<file path="config.mk">
export PLATFORM = ihp-sg13g2
export DESIGN_NAME = program_loader
export DESIGN_NICKNAME = d
export VERILOG_FILES = /design/src/rtl/loader_pkg.sv /design/src/rtl/word_assembler.sv /design/src/rtl/program_loader.sv
export SDC_FILE = /design/constraint.sdc
export NUM_CORES = 1
export LEC_CHECK = 0
export BUFFER_PORTS_ARGS = -buffer_cell sg13g2_buf_4
export CAP_MARGIN = 40
export CORE_MARGIN = 30
export CORE_UTILIZATION = 40
export CTS_BUF_LIST = sg13g2_buf_4 sg13g2_buf_8 sg13g2_buf_16
export CTS_CLUSTER_DIAMETER = 60
export CTS_CLUSTER_SIZE = 7
export DETAILED_ROUTE_END_ITERATION = 8
export GPL_ROUTABILITY_DRIVEN = 1
export SKIP_LAST_GASP = 1
export SLEW_MARGIN = 20
export SYNTH_ARGS = -nofsm -noshare
export SYNTH_HDL_FRONTEND = slang
export SYNTH_SLANG_ARGS = --single-unit
</file>
<file path="constraint.sdc">
create_clock -name clk -period 1.8 [get_ports clk]
set_input_delay 0.36 -clock clk [delete_from_list [all_inputs] [get_ports clk]]
set_output_delay 0.36 -clock clk [all_outputs]
set_load 0.01 [all_outputs]
</file>
<file path="src/rtl/loader_pkg.sv">
// Shared definitions for the boot-time program loader (see program_loader).
// The optional trailing-checksum feature is controlled by LOADER_CHECKSUM_EN.
package loader_pkg;

   localparam int LEN_W          = 16;
   localparam int BYTES_PER_WORD = 4;

   typedef enum logic [2:0] {
      ST_IDLE   = 3'd0,
      ST_LEN_HI = 3'd1,
      ST_LEN_LO = 3'd2,
      ST_DATA   = 3'd3,
      ST_WRITE  = 3'd4,
      ST_CHECK  = 3'd5,
      ST_DONE   = 3'd6,
      ST_ERR    = 3'd7
   } loaderState_t;

   // Running XOR over the image data bytes; the header is never folded in.
   function automatic logic [7:0] csumUpdate(input logic [7:0] csum, input logic [7:0] dataByte);
      return csum ^ dataByte;
   endfunction

endpackage

</file>
<file path="src/rtl/word_assembler.sv">
// Collects big-endian stream bytes into 32-bit words for the program loader.
// wordReady flags the handshake that delivers the last byte of a word.
module word_assembler
   import loader_pkg::*;
(
   input  logic        clk,
   input  logic        rst,
   input  logic        clear,
   input  logic        shiftEn,
   input  logic [7:0]  byteIn,
   output logic [31:0] word,
   output logic        wordReady
);

   localparam int IDX_W = $clog2(BYTES_PER_WORD);
   localparam logic [IDX_W-1:0] LAST_IDX = IDX_W'(BYTES_PER_WORD - 1);

   logic [IDX_W-1:0] byteIdx_r;
   logic [31:0]      shift_r;

   // Byte index and shift register; first byte of a word ends up in bits 31:24.
   always_ff @(posedge clk) begin
      if (rst) begin
         byteIdx_r <= IDX_W'(0);
         shift_r   <= 32'h0000_0000;
      end else if (clear) begin
         byteIdx_r <= IDX_W'(0);
      end else if (shiftEn) begin
         byteIdx_r <= byteIdx_r + IDX_W'(1);
         shift_r   <= {shift_r[23:0], byteIn};
      end
   end

   assign word      = shift_r;
   assign wordReady = shiftEn && (byteIdx_r == LAST_IDX);

endmodule

</file>
<file path="src/rtl/program_loader.sv">
// Boot-time program loader: framed byte stream -> instruction memory, CPU held in reset until done.
// Define LOADER_CHECKSUM_EN to require a trailing XOR checksum byte after the image data.
module program_loader
   import loader_pkg::*;
#(
   parameter int ADDR_W    = 8,
   parameter int MAX_WORDS = 256
) (
   input  logic              clk,
   input  logic              rst,
   input  logic              start,
   input  logic              rx_valid,
   input  logic [7:0]        rx_data,
   output logic              rx_ready,
   output logic              imem_we,
   output logic [ADDR_W-1:0] imem_addr,
   output logic [31:0]       imem_wdata,
   output logic              cpu_rst,
   output logic              busy,
   output logic              done,
   output logic              error,
   output logic [ADDR_W:0]   word_count
);

   localparam int CNT_W = ADDR_W + 1;

`ifdef LOADER_CHECKSUM_EN
   localparam loaderState_t FRAME_END = ST_CHECK;
`else
   localparam loaderState_t FRAME_END = ST_DONE;
`endif

   loaderState_t      state_r;
   loaderState_t      nextState_s;
   logic              handshake_s;
   logic              startLoad_s;
   logic              wordReady_s;
   logic [LEN_W-1:0]  lenN_s;
   logic [LEN_W-1:0]  countPlusOne_s;
   logic [7:0]        lenHi_r;
   logic [LEN_W-1:0]  target_r;
   logic [CNT_W-1:0]  wordCount_r;
   logic [ADDR_W-1:0] imemAddr_r;
`ifdef LOADER_CHECKSUM_EN
   logic [7:0]        csum_r;
`endif

   logic rxReady_r, imemWe_r, cpuRst_r, busy_r, done_r, error_r;
   logic rxReadyNext_s, imemWeNext_s, cpuRstNext_s, busyNext_s, doneNext_s, errorNext_s;

   assign handshake_s    = rx_valid && rxReady_r;
   assign startLoad_s    = start && ((state_r == ST_IDLE) || (state_r == ST_DONE) || (state_r == ST_ERR));
   assign lenN_s         = {lenHi_r, rx_data};
   assign countPlusOne_s = LEN_W'(wordCount_r) + LEN_W'(1);

   word_assembler u_asm (
      .clk       (clk),
      .rst       (rst),
      .clear     (startLoad_s),
      .shiftEn   (handshake_s && (state_r == ST_DATA)),
      .byteIn    (rx_data),
      .word      (imem_wdata),
      .wordReady (wordReady_s)
   );

   // State register.
   always_ff @(posedge clk) begin
      if (rst) begin
         state_r <= ST_IDLE;
      end else begin
         state_r <= nextState_s;
      end
   end

   // Next-state logic.
   always_comb begin
      nextState_s = state_r;
      case (state_r)
         ST_IDLE, ST_DONE, ST_ERR: begin
            if (start) nextState_s = ST_LEN_HI;
            else       nextState_s = state_r;
         end
         ST_LEN_HI: begin
            if (handshake_s) nextState_s = ST_LEN_LO;
            else             nextState_s = state_r;
         end
         ST_LEN_LO: begin
            if (!handshake_s)                       nextState_s = state_r;
            else if (lenN_s > LEN_W'(MAX_WORDS))    nextState_s = ST_ERR;
            else if (lenN_s == LEN_W'(0))           nextState_s = FRAME_END;
            else                                    nextState_s = ST_DATA;
         end
         ST_DATA: begin
            if (wordReady_s) nextState_s = ST_WRITE;
            else             nextState_s = state_r;
         end
         ST_WRITE: begin
            if (countPlusOne_s == target_r) nextState_s = FRAME_END;
            else                            nextState_s = ST_DATA;
         end
`ifdef LOADER_CHECKSUM_EN
         ST_CHECK: begin
            if (!handshake_s)          nextState_s = state_r;
            else if (rx_data == csum_r) nextState_s = ST_DONE;
            else                        nextState_s = ST_ERR;
         end
`endif
         default: nextState_s = ST_IDLE;
      endcase
   end

   // Output decode from the upcoming state so every output leaves a flop.
   always_comb begin
      rxReadyNext_s = 1'b0;
      imemWeNext_s  = 1'b0;
      cpuRstNext_s  = 1'b1;
      busyNext_s    = 1'b0;
      doneNext_s    = 1'b0;
      errorNext_s   = 1'b0;
      case (nextState_s)
         ST_LEN_HI, ST_LEN_LO, ST_DATA, ST_CHECK: begin
            rxReadyNext_s = 1'b1;
            busyNext_s    = 1'b1;
         end
         ST_WRITE: begin
            imemWeNext_s = 1'b1;
            busyNext_s   = 1'b1;
         end
         ST_DONE: begin
            cpuRstNext_s = 1'b0;
            doneNext_s   = 1'b1;
         end
         ST_ERR: begin
            errorNext_s = 1'b1;
         end
         default: begin
            rxReadyNext_s = 1'b0;
         end
      endcase
   end

   // Output registers.
   always_ff @(posedge clk) begin
      if (rst) begin
         rxReady_r <= 1'b0;
         imemWe_r  <= 1'b0;
         cpuRst_r  <= 1'b1;
         busy_r    <= 1'b0;
         done_r    <= 1'b0;
         error_r   <= 1'b0;
      end else begin
         rxReady_r <= rxReadyNext_s;
         imemWe_r  <= imemWeNext_s;
         cpuRst_r  <= cpuRstNext_s;
         busy_r    <= busyNext_s;
         done_r    <= doneNext_s;
         error_r   <= errorNext_s;
      end
   end

   // Header capture, address/count advance and checksum accumulation.
   always_ff @(posedge clk) begin
      if (rst) begin
         lenHi_r     <= 8'h00;
         target_r    <= LEN_W'(0);
         wordCount_r <= CNT_W'(0);
         imemAddr_r  <= ADDR_W'(0);
`ifdef LOADER_CHECKSUM_EN
         csum_r      <= 8'h00;
`endif
      end else if (startLoad_s) begin
         wordCount_r <= CNT_W'(0);
         imemAddr_r  <= ADDR_W'(0);
`ifdef LOADER_CHECKSUM_EN
         csum_r      <= 8'h00;
`endif
      end else begin
         if (handshake_s && (state_r == ST_LEN_HI)) lenHi_r <= rx_data;
         if (handshake_s && (state_r == ST_LEN_LO)) target_r <= lenN_s;
         if (state_r == ST_WRITE) begin
            wordCount_r <= wordCount_r + CNT_W'(1);
            imemAddr_r  <= imemAddr_r + ADDR_W'(1);
         end
`ifdef LOADER_CHECKSUM_EN
         if (handshake_s && (state_r == ST_DATA)) csum_r <= csumUpdate(csum_r, rx_data);
`endif
      end
   end

   assign rx_ready   = rxReady_r;
   assign imem_we    = imemWe_r;
   assign imem_addr  = imemAddr_r;
   assign cpu_rst    = cpuRst_r;
   assign busy       = busy_r;
   assign done       = done_r;
   assign error      = error_r;
   assign word_count = wordCount_r;

endmodule
</file>
---- After elaboration in Yosys (flattened, before gate mapping) ----
Index checks and enable logic that the tools add are counted.
word-level totals
  flip-flop bits (word level) ............. 84
  bits of input ports ..................... 12
cells by class
  add/sub/neg operators ................... 4
  magnitude comparators ................... 1
  eq/ne operators ......................... 15
  mux-type cells .......................... 14
  bitwise gates (word level) .............. 1
  reductions and logical operators ........ 17
operator list
  kind                                                            count
  == test 3 bit, second input constant                            7
  two-way mux 3 bit                                               7
  == test 10 x 16 -> 1 bit                                        1
  greater-than comparator 16 x 9 -> 1 bit, second input constant  1
  logical NOT 16 bit                                              1
  case mux 3 bit (5 select lines)                                 1
  == test 3 x 2 -> 1 bit, second input constant                   4
  adder 9 x 1 -> 10 bit, second input constant                    1
  adder 9 x 1 -> 9 bit, second input constant                     1
  adder 8 x 1 -> 8 bit, second input constant                     1
  == test 3 x 1 -> 1 bit, second input constant                   2
  logical AND 1 bit                                               6
  two-way mux 1 bit                                               6
  AND reduction 2 bit                                             3
  OR reduction 5 bit                                              1
  OR reduction 4 bit                                              1
  logical NOT 3 bit                                               1
  OR reduction 3 bit                                              1
  adder 2 x 1 -> 2 bit, second input constant                     1
  == test 2 bit, second input constant                            1
  logical OR 1 bit                                                2
  OR reduction 2 bit                                              1
  NOT 1 bit                                                       1

---- Logic depth before layout (Yosys ltp) ----
  depth in word-level cells ............... 8
  depth in mapped cells ................... 7
  depth with buffers taken out ............ 6

---- Cells and area by module ----
A second synthesis with hierarchy kept.
second synthesis, totals
  cell total of the unflattened synthesis .. 443
  area, all modules ....................... 7731.0 sq um
modules (own cells, without submodules)
  module          instances  cells an instance  area an instance (sq um)  seq. area each (sq um)
  program_loader  1          293                4804.4                    2449.4
  word_assembler  1          150                2926.6                    1665.6

---- Worst setup path after synthesis ----
OpenSTA, ideal clock, no wires.
  kind .................................... flip-flop to flip-flop
  start point ............................. reg wordCount_r[0], in the netlist word_count[0]
  end point ............................... reg cpuRst_r, in the netlist cpu_rst
  library setup time ...................... 0.119 ns
  arrival ................................. 1.250 ns
  setup slack ............................. 0.431 ns
  cell stages (with the launch flop) ...... 8
  buffers on the path ..................... 1
  path through ............................ dfrbpq_1 > buf_8 > nand4_1 > nor3_2 > mux2_1 > and3_1 > nand4_1 > a21o_1
between the ends
  cells in the longest elaborated chain, start to end .. 6
ends and longest elaborated chain
  what                             line                   RTL
  from (decl)                      program_loader.sv:42   logic [CNT_W-1:0] wordCount_r;
  from (signal assigned)           program_loader.sv:181  wordCount_r <= wordCount_r + CNT_W'(1);
  adder 9 x 1 -> 10 bit            program_loader.sv:54   assign countPlusOne_s = LEN_W'(wordCount_r) + LEN_W'(1);
  == test 10 x 16 -> 1 bit         program_loader.sv:98   if (countPlusOne_s == target_r) nextState_s = FRAME_END;
  two-way mux 3 bit                program_loader.sv:98
  case mux 3 bit (5 select lines)  program_loader.sv:78   case (state_r)
  == test 3 bit                    program_loader.sv:120  case (nextState_s)
  two-way mux 1 bit                program_loader.sv:120
  to (signal assigned)             program_loader.sv:154  cpuRst_r <= cpuRstNext_s;
  to (decl)                        program_loader.sv:48   logic rxReady_r, imemWe_r, cpuRst_r, busy_r, done_r, error_r;
No other way between the ends.
A chain may end at the register's enable or synchronous reset.

---- Worst setup path in the final report ----
  start point ............................. reg wordCount_r[2], in the netlist word_count[2]
  end point ............................... reg cpuRst_r, in the netlist cpu_rst
The elaborated chain is that of the path after synthesis.

==> flow_summary.ini <==
[outcome]
status = finished, violations left
violations = max-fanout violations

[place]
gp_congestion = 0.5160
io_buffers = 66
pre_cts_ws_ns = 0.2801
place_hpwl_um = 11560

[worst_setup_path]
cp.arrival_ns = 1.82
cp_max_fo = 7
ff2ff_path_depth = 6
worstSetupEndpoint = cpu_rst
worstReg2RegStart = word_count[2]
cp.required_ns = 2.15
regToRegSetupSlack_ns = 0.33
cp-end-kind = register
path_class = register to register
cp-start-kind = register
r2r_end = cpu_rst
cp-startpoint = word_count[2]

[logic_synthesis]
synthTopCellsByArea = dfrbpq_1 (55%), nand2_1 (13%), a21oi_1 (7.7%)
syn-mean-instance-area_um2 = 16.26
ys_types = 28
synth_warnings = 1
synth_area_mm2 = 0.007432
synth_top_cell_by_area = dfrbpq_1
synthCells = 457
ys_seq_elements = 84
ys_seq_area_share_pct = 55.37
yosysTopAreaCellShare_pct = 55.37

[pwr]
irDropWorstVdd_uv = 9795
comb_power_share_pct = 2.8
p_leak_uw = 0.5637
power_density_mw_per_mm2 = 474.3
pwr-share-clk_pct = 42.6
finalPower_uw = 4667
p_seq_share_pct = 54.6
p_switching_uw = 705.3
p_int_uw = 3961
p_sw_share_pct = 15.11

[sta]
finalCritPeriodShare_pct = 81.93
final.setup.tns_ns = 0
slew_viol_final = 0
drv_fanout = 1
setup_slack_ns = 0.3253
fin_worst_skew_ns = 0.01482
rsz0062_at_grt = false
fmax_mhz = 678.1
worst_pin_slew_ns = 0.4221
final-setup-viol-count = 0
min_period_ns = 1.475
relSlewSlack_pct = 83.17
hold_viol = 0

[global_routing]
grtUsageTotal_pct = 5.157
grt_pass1_vias = 3588
grt_max_degree = 17
grt_antenna_before_repair = 0
grt_busiest_layer = Metal2
grt_pass1_wl_um = 22910
gr-total-overflow = 0
use_metal3_pct = 8.583
use_metal2_pct = 12.44
grtUsagemetal4_pct = 0

[die]
rows = 35
initial_core_util_pct = 41.35
core_mm2 = 0.01797
die_area_mm2 = 0.03854
die_height_um = 196.3
boundaryPins = 67
die_width_um = 196.3
n_tap_cell = 0

[cells_and_area]
finalNetCount = 647
diodes = 0
areaGrowthSynthToFinish_pct = 32.40
fin_util_pct = 54.75
drive_above_1_share_pct = 13.33
nFillCells = 998

[clock_tree]
cts_tree = done
clock_latency_ns = 0.47
cts_setup_buffers = 0
ctsHtreeMaxLevel = 4
clk_path_buf_depth = 2
clkSinkCount = 84
cts_root_buf = buf_4
cts_hold_buffers = 0
cts_made_buffers = 17
path_clk_slew_ns = 0.04
cts_resized = 0

[drt]
metal2Wirelength_um = 7643
via_count = 3369
metal3WireLength_um = 6715
vias_per_cell = 5.223
routed_wirelength_um = 14540
first_pass_iters = 4
dr_wl_metal4_um = 180
remaining_drc_errors = 0
wl_per_cell_um = 22.54
ant_nets = 0
drt-initial-drc-count = 146

[flow_run]
max_cap_viol_count = 0

[worst_hold_path]
min_path_type = input port to register
[layout by cell type (no fill, tap or decap)]
master    instances
buf_4            67
and2_1            3
nor3_1            3
buf_16           16
a21o_1            4
nand3_1           9
or3_1             3
nand2_1         130
and3_1            4
a21oi_1          63
xnor2_1          16
dfrbpq_1         84
nor2b_1           7
a221oi_1          2
nand4_1           7
nand3b_1          2
nor2_1           33
inv_1            22
nor4_1           10
o21ai_1           7
mux2_1            1
xor2_1           10
buf_2             1
and4_1            4
buf_1            34
nand2b_1         10
or2_1             5
nor3_2            2
tiehi            84
a22oi_1           2
[metrics by stage]
step,instances,hold slack [ns],instance area [µm²]
finish,645,0.08718,9839
global route,645,0.07426,9839
CTS,645,0.06807,9839
detailed placement,616,0.2920,9034
global placement,616,0.2883,9034
floorplan,540,0.2775,8034
[critical path, stage by stage, from the launching register on]
cell and delay, ns:
dfrbpq_1 0.27, nand4_1 0.33, nor3_2 0.15, mux2_1 0.14, and3_1 0.14, nand4_1 0.18
a21o_1 0.16
[power groups by stage]
| stage | Sequential, µW | Clock, µW | Combinational [µW] |
|---|---|---|---|
| CTS | 2550 | 2040 | 129 |
| floorplan | 2570 | 0 | 79.2 |
| global placement | 2570 | 0 | 127 |
| finish | 2550 | 1990 | 130 |
| global route | 2550 | 2100 | 147 |
| detailed placement | 2580 | 0 | 129 |
[layout make-up]
| cell class | instances | area [µm²] | area share [%] |
|---|---|---|---|
| flip-flops and latches | 84 | 4115 | 41.82 |
| multi-input cells | 337 | 3041 | 30.91 |
| repair buffers | 101 | 1214 | 12.34 |
| clock buffers | 17 | 740.3 | 7.524 |
| tie cells | 84 | 609.6 | 6.196 |
| clock inverters | 12 | 65.32 | 0.6638 |
| inverters | 10 | 54.43 | 0.5532 |
[flip-flops by register name, indices dropped and copies added (netlist names)]
name and cells:
imem_addr 8, state_r 3, busy 1, cpu_rst 1, word_count 9, u_asm.word 32
lenHi_r 8, u_asm.byteIdx_r 2, error 1, done 1, imem_we 1, target_r 16
rx_ready 1
[synthesized netlist by cell type]
| cell type | number |
|---|---|
| a21o_1 | 4 |
| a21oi_1 | 63 |
| a221oi_1 | 2 |
| a22oi_1 | 2 |
| and2_1 | 3 |
| and3_1 | 4 |
| and4_1 | 4 |
| buf_1 | 23 |
| buf_8 | 2 |
| dfrbpq_1 | 84 |
| inv_1 | 10 |
| mux2_1 | 1 |
| nand2_1 | 130 |
| nand2b_1 | 10 |
| nand3_1 | 9 |
| nand3b_1 | 2 |
| nand4_1 | 7 |
| nor2_1 | 33 |
| nor2b_1 | 7 |
| nor3_1 | 3 |
| nor3_2 | 2 |
| nor4_1 | 10 |
| o21ai_1 | 7 |
| or2_1 | 5 |
| or3_1 | 3 |
| tiehi | 1 |
| xnor2_1 | 16 |
| xor2_1 | 10 |
[cell families after synthesis]
group / after synthesis / synth area share [%]
and+or+nand+nor: 232 / 25.68
AOI/OAI and AO/OA: 78 / 9.911
xor gates and xnor gates: 26 / 5.078
other: 1 / 0.09766
muxes: 1 / 0.2441
DFF: 84 / 55.37
buffers and inverters: 35 / 3.613
[worst min-delay path by stage]
| stage | from | to | slack, ns | depth (start not counted) |
|---|---|---|---|---|
| 2_1_floorplan | target_r[13] | target_r[13] | 0.28 | 2 |
| 3_3_place_gp | u_asm.word[31] | u_asm.word[31] | 0.29 | 2 |
| 3_5_place_dp | target_r[14] | target_r[14] | 0.29 | 2 |
| 4_1_cts | rx_data[3] | u_asm.word[3] | 0.07 | 3 |
| 5_1_grt | rx_data[7] | lenHi_r[7] | 0.07 | 3 |
| 6_report | rx_data[1] | target_r[1] | 0.09 | 3 |
[routing by layer]
metal   part of all wire [%]  up-vias
Metal2                    53     1462
Metal5                     0        -
Metal3                    46       40
Metal4                   1.2        0
Metal1                     -     1867
No activity file was read; power rests on OpenSTA's default activity.
